`src/rtl/image_pkg.sv`:
```
// -----------------------------------------------------------------------------
// image_pkg
// Shared definitions for the 3x3 window front end of the convolution datapath.
//   PIXEL_W  : grayscale pixel width
//   WIN_DIM  : window edge length
//   WIN_SIZE : pixels per window
//   pixel_t  : one unsigned pixel
//   win_state_t : window generator sequencing states
// -----------------------------------------------------------------------------
package image_pkg;

  localparam int PIXEL_W  = 8;
  localparam int WIN_DIM  = 3;
  localparam int WIN_SIZE = 9;

  typedef logic [PIXEL_W-1:0] pixel_t;

  typedef enum logic [1:0] {
    FILL   = 2'd0,
    STREAM = 2'd1,
    HOLD   = 2'd2
  } win_state_t;

endpackage

```
`src/rtl/window_generator_3x3_if.sv`:
```
// -----------------------------------------------------------------------------
// window_generator_3x3_if
// Pixel stream in, 3x3 window out.
//   pixel_in / pixel_in_valid / pixel_in_sof / pixel_in_ready : raster input
//   win_1 .. win_9 / window_valid / window_ack                 : window output
//   frame_done                                                 : last window pulse
// Modport slave is the window generator; master is its environment.
// -----------------------------------------------------------------------------
interface window_generator_3x3_if;
  import image_pkg::*;

  pixel_t pixel_in;
  logic   pixel_in_valid;
  logic   pixel_in_sof;
  logic   pixel_in_ready;
  pixel_t win_1;
  pixel_t win_2;
  pixel_t win_3;
  pixel_t win_4;
  pixel_t win_5;
  pixel_t win_6;
  pixel_t win_7;
  pixel_t win_8;
  pixel_t win_9;
  logic   window_valid;
  logic   window_ack;
  logic   frame_done;

  modport slave (
    input  pixel_in, pixel_in_valid, pixel_in_sof, window_ack,
    output pixel_in_ready, window_valid, frame_done,
    output win_1, win_2, win_3, win_4, win_5, win_6, win_7, win_8, win_9
  );

  modport master (
    output pixel_in, pixel_in_valid, pixel_in_sof, window_ack,
    input  pixel_in_ready, window_valid, frame_done,
    input  win_1, win_2, win_3, win_4, win_5, win_6, win_7, win_8, win_9
  );

endinterface

```
`src/rtl/window_generator_3x3_line_delay.sv`:
```
// -----------------------------------------------------------------------------
// line_delay
// Enabled shift-register delay line: dout is the pixel written DEPTH enabled
// cycles earlier.
//   clk, reset (async, active-low)
//   en   : shift one position
//   din  : pixel entering the line
//   dout : pixel leaving the line
// -----------------------------------------------------------------------------
module line_delay
  import image_pkg::*;
#(
  parameter int DEPTH = 64
) (
  input  logic   clk,
  input  logic   reset,
  input  logic   en,
  input  pixel_t din,
  output pixel_t dout
);

  pixel_t sr_r [DEPTH];

  // Delay line storage, shifts on every enabled cycle.
  always_ff @(posedge clk or negedge reset) begin
    if (!reset) begin
      for (int i = 0; i < DEPTH; i++) begin
        sr_r[i] <= '0;
      end
    end else if (en) begin
      sr_r[0] <= din;
      for (int i = 1; i < DEPTH; i++) begin
        sr_r[i] <= sr_r[i-1];
      end
    end
  end

  assign dout = sr_r[DEPTH-1];

endmodule

```
`src/rtl/window_generator_3x3.sv`:
```
// -----------------------------------------------------------------------------
// window_generator_3x3
// Turns a row-major 8-bit pixel stream into fully interior 3x3 windows.
// Two chained line delays supply the two rows above the incoming pixel; a
// 3x2 tap register holds the two previous columns. A window is issued for
// every transfer at row >= 2, col >= 2 and held until window_ack.
//   clk, reset (async, active-low)
//   bus : window_generator_3x3_if.slave (pixel input and window output)
// -----------------------------------------------------------------------------
module window_generator_3x3
  import image_pkg::*;
#(
  parameter int IMG_WIDTH  = 64,
  parameter int IMG_HEIGHT = 64
) (
  input logic                   clk,
  input logic                   reset,
  window_generator_3x3_if.slave bus
);

  localparam int CW = $clog2(IMG_WIDTH);
  localparam int RW = $clog2(IMG_HEIGHT);

  logic [CW-1:0] col_r;
  logic [RW-1:0] row_r;
  logic [CW-1:0] eff_col_s;
  logic [RW-1:0] eff_row_s;
  logic          col_last_s;
  logic          row_last_s;
  logic          ready_s;
  logic          xfer_s;
  logic          emit_s;
  logic          frame_end_s;

  win_state_t    state_r;
  logic          valid_r;
  logic          done_r;
  pixel_t        win_r    [WIN_SIZE];
  pixel_t        next_win_s [WIN_SIZE];
  pixel_t        tap_r    [WIN_DIM][2];
  pixel_t        new_col_s [WIN_DIM];
  pixel_t        lb0_out_s;
  pixel_t        lb1_out_s;

  line_delay #(.DEPTH(IMG_WIDTH)) u_lb0 (
    .clk   (clk),
    .reset (reset),
    .en    (xfer_s),
    .din   (bus.pixel_in),
    .dout  (lb0_out_s)
  );

  line_delay #(.DEPTH(IMG_WIDTH)) u_lb1 (
    .clk   (clk),
    .reset (reset),
    .en    (xfer_s),
    .din   (lb0_out_s),
    .dout  (lb1_out_s)
  );

  // Handshake, effective raster position and emit decode.
  always_comb begin
    ready_s = !valid_r || bus.window_ack;
    xfer_s  = bus.pixel_in_valid && ready_s;
    // A start-of-frame pixel is treated as (0,0) regardless of the counters.
    if (bus.pixel_in_sof) begin
      eff_col_s = '0;
      eff_row_s = '0;
    end else begin
      eff_col_s = col_r;
      eff_row_s = row_r;
    end
    col_last_s  = (eff_col_s == CW'(IMG_WIDTH - 1));
    row_last_s  = (eff_row_s == RW'(IMG_HEIGHT - 1));
    emit_s      = xfer_s && (eff_row_s >= RW'(2)) && (eff_col_s >= CW'(2));
    frame_end_s = xfer_s && col_last_s && row_last_s;
  end

  // Window as it will look after the current pixel's column shifts in.
  always_comb begin
    new_col_s[0] = lb1_out_s;
    new_col_s[1] = lb0_out_s;
    new_col_s[2] = bus.pixel_in;
    for (int r = 0; r < WIN_DIM; r++) begin
      next_win_s[3*r]     = tap_r[r][0];
      next_win_s[3*r + 1] = tap_r[r][1];
      next_win_s[3*r + 2] = new_col_s[r];
    end
  end

  // Column / row counters advance per transfer.
  always_ff @(posedge clk or negedge reset) begin
    if (!reset) begin
      col_r <= '0;
      row_r <= '0;
    end else if (xfer_s) begin
      if (col_last_s) begin
        col_r <= '0;
        row_r <= row_last_s ? '0 : eff_row_s + RW'(1);
      end else begin
        col_r <= eff_col_s + CW'(1);
        row_r <= eff_row_s;
      end
    end else begin
      col_r <= col_r;
      row_r <= row_r;
    end
  end

  // Tap registers keep the two most recent columns of the 3-row slice.
  always_ff @(posedge clk or negedge reset) begin
    if (!reset) begin
      for (int r = 0; r < WIN_DIM; r++) begin
        tap_r[r][0] <= '0;
        tap_r[r][1] <= '0;
      end
    end else if (xfer_s) begin
      for (int r = 0; r < WIN_DIM; r++) begin
        tap_r[r][0] <= tap_r[r][1];
        tap_r[r][1] <= new_col_s[r];
      end
    end
  end

  // Sequencing FSM with registered window, valid and frame_done outputs.
  always_ff @(posedge clk or negedge reset) begin
    if (!reset) begin
      state_r <= FILL;
      valid_r <= 1'b0;
      done_r  <= 1'b0;
      for (int i = 0; i < WIN_SIZE; i++) begin
        win_r[i] <= '0;
      end
    end else begin
      done_r <= emit_s && frame_end_s;

      // An emitting transfer wins over an ack so windows go out back to back.
      if (emit_s) begin
        valid_r <= 1'b1;
        for (int i = 0; i < WIN_SIZE; i++) begin
          win_r[i] <= next_win_s[i];
        end
      end else if (bus.window_ack) begin
        valid_r <= 1'b0;
      end

      if (xfer_s && (bus.pixel_in_sof || frame_end_s)) begin
        state_r <= FILL;
      end else begin
        case (state_r)
          FILL:    state_r <= emit_s ? HOLD : FILL;
          STREAM:  state_r <= emit_s ? HOLD : STREAM;
          HOLD: begin
            if (emit_s) begin
              state_r <= HOLD;
            end else if (bus.window_ack) begin
              state_r <= STREAM;
            end else begin
              state_r <= HOLD;
            end
          end
          default: state_r <= FILL;
        endcase
      end
    end
  end

  assign bus.pixel_in_ready = ready_s;
  assign bus.window_valid   = valid_r;
  assign bus.frame_done     = done_r;
  assign bus.win_1          = win_r[0];
  assign bus.win_2          = win_r[1];
  assign bus.win_3          = win_r[2];
  assign bus.win_4          = win_r[3];
  assign bus.win_5          = win_r[4];
  assign bus.win_6          = win_r[5];
  assign bus.win_7          = win_r[6];
  assign bus.win_8          = win_r[7];
  assign bus.win_9          = win_r[8];

endmodule

```
`src/flat_wrapper.sv`:
```
// flat-port wrapper written by rule: the top's interface ports become plain ports
module window_generator_3x3_flat import image_pkg::*;
#(
  parameter int IMG_WIDTH  = 64,
  parameter int IMG_HEIGHT = 64
)
  (clk, reset, bus_pixel_in, bus_pixel_in_valid, bus_pixel_in_sof, bus_window_ack, bus_pixel_in_ready, bus_window_valid, bus_frame_done, bus_win_1, bus_win_2, bus_win_3, bus_win_4, bus_win_5, bus_win_6, bus_win_7, bus_win_8, bus_win_9);
  window_generator_3x3_if bus_i ();
  input logic clk;
  input logic reset;
  input wire logic [$bits(bus_i.pixel_in)-1:0] bus_pixel_in;
  input wire logic [$bits(bus_i.pixel_in_valid)-1:0] bus_pixel_in_valid;
  input wire logic [$bits(bus_i.pixel_in_sof)-1:0] bus_pixel_in_sof;
  input wire logic [$bits(bus_i.window_ack)-1:0] bus_window_ack;
  output wire logic [$bits(bus_i.pixel_in_ready)-1:0] bus_pixel_in_ready;
  output wire logic [$bits(bus_i.window_valid)-1:0] bus_window_valid;
  output wire logic [$bits(bus_i.frame_done)-1:0] bus_frame_done;
  output wire logic [$bits(bus_i.win_1)-1:0] bus_win_1;
  output wire logic [$bits(bus_i.win_2)-1:0] bus_win_2;
  output wire logic [$bits(bus_i.win_3)-1:0] bus_win_3;
  output wire logic [$bits(bus_i.win_4)-1:0] bus_win_4;
  output wire logic [$bits(bus_i.win_5)-1:0] bus_win_5;
  output wire logic [$bits(bus_i.win_6)-1:0] bus_win_6;
  output wire logic [$bits(bus_i.win_7)-1:0] bus_win_7;
  output wire logic [$bits(bus_i.win_8)-1:0] bus_win_8;
  output wire logic [$bits(bus_i.win_9)-1:0] bus_win_9;
  assign bus_i.pixel_in = bus_pixel_in;
  assign bus_i.pixel_in_valid = bus_pixel_in_valid;
  assign bus_i.pixel_in_sof = bus_pixel_in_sof;
  assign bus_i.window_ack = bus_window_ack;
  assign bus_pixel_in_ready = bus_i.pixel_in_ready;
  assign bus_window_valid = bus_i.window_valid;
  assign bus_frame_done = bus_i.frame_done;
  assign bus_win_1 = bus_i.win_1;
  assign bus_win_2 = bus_i.win_2;
  assign bus_win_3 = bus_i.win_3;
  assign bus_win_4 = bus_i.win_4;
  assign bus_win_5 = bus_i.win_5;
  assign bus_win_6 = bus_i.win_6;
  assign bus_win_7 = bus_i.win_7;
  assign bus_win_8 = bus_i.win_8;
  assign bus_win_9 = bus_i.win_9;
  window_generator_3x3 #(.IMG_WIDTH(IMG_WIDTH), .IMG_HEIGHT(IMG_HEIGHT)) u_core (.clk(clk), .reset(reset), .bus(bus_i));
endmodule
```
`config.mk`:
```
export PLATFORM = asap7
export DESIGN_NAME = window_generator_3x3_flat
export DESIGN_NICKNAME = d
export VERILOG_FILES = /design/src/rtl/image_pkg.sv /design/src/rtl/window_generator_3x3_if.sv /design/src/rtl/window_generator_3x3_line_delay.sv /design/src/rtl/window_generator_3x3.sv /design/src/flat_wrapper.sv
export SDC_FILE = /design/constraint.sdc
export NUM_CORES = 2
export LEC_CHECK = 0
export ABC_AREA = 1
export BUFFER_PORTS_ARGS = -buffer_cell BUFx2_ASAP7_75t_R
export CAP_MARGIN = 10
export CORE_MARGIN = 2.5
export CORE_UTILIZATION = 39
export CORNER = BC
export DETAILED_ROUTE_END_ITERATION = 8
export PLACE_DENSITY_LB_ADDON = 0.15
export SLEW_MARGIN = 0
export SYNTH_ARGS = -nofsm -noshare
export SYNTH_HDL_FRONTEND = slang
export SYNTH_SLANG_ARGS = --single-unit
```
`constraint.sdc`:
```
# times in ps, capacitances in fF
create_clock -name clk -period 410 [get_ports clk]
set_clock_uncertainty 10 [all_clocks]
set_input_delay 20.5 -clock clk [delete_from_list [all_inputs] [get_ports clk]]
set_output_delay 20.5 -clock clk [all_outputs]
set_load 1 [all_outputs]
```
==> results_dict.tcl <==
set metrics [dict create \
    setup_tns_ps 0 \
    endpoint "u_core.u_lb1.sr_r[211]$_DFFE_PN0P_" \
    wirelength_mm 11.0 \
    grt_start_max_net_pins 118 \
    max_clock_freq_mhz 2680 \
    gp_congestion 0.527 \
    ys_warn_count 1 \
    setup_violations 0 \
    vias_per_cell 6.46 \
    n_fill_cell 8569 \
    vias 38300 \
    ant_nets 0 \
    overflow 0 \
    worstReg2RegStart "u_core.bus.window_valid$_DFFE_PN0P_" \
    ff2ff_path_depth 5 \
    dp_hpwl_mm 6.42 \
    hold_depth 6 \
    cts_tree "done" \
    drtIter0Drc 1261 \
    avgSynthCellArea_um2 0.158 \
    tightest_slew_ps 385 \
    rrSetupSlack_ps 37 \
    wl_per_cell_um 1.86 \
    powerDensity_mw_per_mm2 15700 \
    ir_drop_mv 5.54 \
    syn_to_final_growth_pct 13.1 \
    clk_pin_slew_ps 14 \
    worst_ep_required_time_ps 474 \
    cpPeakStageDelay_ps 56 \
    setup.worst_path.end_class "flop" \
    status "finished with violations" \
    slowest_stage "OA21x2" \
    place_area_um2 737 \
    drt_pass1_iterations 4 \
    p_leak_uw 0.296 \
    core_mm2 0.00174 \
    clock-root-buffer "BUFx8" \
    final_util_pct 44.4 \
    slew_headroom_pct -20.4 \
    gr-usage-all-layers_pct 5.99 \
    postLayoutCellArea_um2 770 \
    critPathKind "reg -> reg" \
    use_m4_pct 1.07 \
    max-clock-path-buffers 3 \
    drive_above_1_share_pct 7.00 \
    synth-seq-area-share_pct 62.7 \
    period_share_pct 90.9 \
    slew_violations 106 \
    die_h_um 46.8 \
    crit_arrival_ps 437 \
    grt_setup_unrepaired "false" \
    h-tree-depth 2 \
    grt_pass1_wl_mm 18.2 \
    mostFrequentLayoutCells "DFFASRHQNx1 (1126), TIEHIx1 (1126), AO21x1 (1049)" \
    syn-cell-area_um2 681 \
    max-cap-violations 0 \
    violations "max-slew violations" \
    die_x_um 46.8 \
    path_max_fanout 112 \
    startpoint "u_core.bus.window_valid$_DFFE_PN0P_" \
    drcViolationCount 0 \
    num_rows 154 \
    synth.ff_latch_count 1126 \
    layout.nets 5502 \
    path_cells "OA21x2 > BUFx3 > BUFx6f > NOR2x1 > AO21x1" \
    cts_made_buffers 59 \
    grt_busiest_layer "M2" \
    setup.worst_path.start_class "flop" \
    hp-class "in -> reg" \
    final_hold_viol_count 0 \
    clock_latency_ps 88 \
    antennaDiodeCount 0 \
    grt_pass1_vias 35800 \
    io_pins 88 \
    r2r-end "u_core.u_lb1.sr_r[211]$_DFFE_PN0P_" \
    portBuffers 87 \
    numClockSinks 1126 \
    ys.flop_type "DFFASRHQNx1" \
    min_period_ps 373 \
    initial_core_util_pct 39.2 \
    synthCells 4300 \
    use_m2_pct 14.9 \
    total_power_uw 12100 \
    ys_types 26 \
    synth-async-reset-ratio_pct 100 \
    cts_setup_buffers 0 \
    dieArea_mm2 0.00219 \
    hold_slack_ps 9.62 \
    grt_util_m3_pct 12.3 \
]
metrics by stage:
stage / instances / worst slack, ps
after detailed placement: 5718 / 85.8
after CTS: 5925 / 80.0
after floorplan: 5425 / 215
after global placement: 5718 / 91.2
after global routing: 5925 / 56.3
final: 5925 / 37.3
repair_timing:
item / in CTS / in global routing
setup endpoints to repair: 0 / 0
hold endpoints to repair: 398 / 0
hold buffers: 96 / 0
layer usage:
metal  vias to the layer above  wire length [um]
M6                           0                 0
M2                       22500              4780
M7                           -                 0
M5                           0               205
M1                       14600                 -
M3                        1069              5430
M4                         153               590
cells in the mapped netlist (3+ instances only):
library cell     n  share of area, %
OAI21x1        163               2.8
INVx1          609               3.9
OA21x2           5             0.075
BUFx3           43              0.55
BUFx2          207               2.2
NOR3x1           5              0.12
AOI21x1          3             0.051
BUFx6f           8              0.17
NOR2x1        1042                13
AND3x1           3             0.039
NAND2x1         21              0.27
DFFASRHQNx1   1126                63
AO21x1        1049                13
critical path: cells and delay by family (launching register included):
family	cells	cell delay (ps)
simple gates	1	26
compound gates	2	78
buf+inv	2	70
flops	1	45
where the power goes:
| part | internal [uW] | leakage [uW] | switching (uW) | total (uW) |
|---|---|---|---|---|
| Combinational | 1420 | 0.150 | 1630 | 3050 |
| Clock | 1710 | 0.0253 | 1450 | 3170 |
| Sequential | 5130 | 0.121 | 771 | 5900 |
| Total | 8260 | 0.296 | 3860 | 12100 |
sequential cells by signal (all words and copies together) (netlist names), 8 cells and up:
register           flops
u_core.next_win_s     48
u_core.bus.win_6       8
u_core.u_lb0.sr_r    488
u_core.bus.win_7       8
u_core.bus.win_1       8
u_core.bus.win_8       8
u_core.bus.win_2       8
u_core.bus.win_5       8
u_core.u_lb0.dout      8
u_core.bus.win_9       8
u_core.bus.win_3       8
u_core.bus.win_4       8
u_core.u_lb1.sr_r    488
u_core.u_lb1.dout      8
kinds of logic after synthesis:
logic type	Yosys count	synth area share (%)
flip-flops	1126	62.7
AND/OR/NAND/NOR	1078	14.0
buffers and inverters	871	6.89
other	1	0.00642
AO/OA/AOI/OAI	1222	16.4
XOR/XNOR	2	0.0471
how the worst min path moves through the flow:
stage / startpoint / end
2_1_floorplan: reset / u_core.bus.frame_done$_DFF_PN0_
3_3_place_gp: bus_pixel_in[4] / u_core.bus.win_9[4]$_DFFE_PN0P_
3_5_place_dp: bus_pixel_in[4] / u_core.bus.win_9[4]$_DFFE_PN0P_
4_1_cts: bus_window_ack / u_core.next_win_s[63]$_DFFE_PN0P_
5_1_grt: bus_window_ack / u_core.bus.window_valid$_DFFE_PN0P_
6_report: bus_window_ack / u_core.bus.window_valid$_DFFE_PN0P_
area by class of cell:
type | count | area, um2 | area share (%)
clock buffers | 93 | 24.6 | 3.19
repair buffers | 262 | 22.4 | 2.91
well taps | 386 | 11.3 | 1.46
flip-flops and latches | 1126 | 427 | 55.4
inverters | 612 | 26.9 | 3.50
tie cells | 1126 | 49.3 | 6.40
multi-input cells | 2302 | 207 | 26.9
clock inverters | 18 | 1.49 | 0.193
Note: power is estimated with default switching activity, not from simulation.
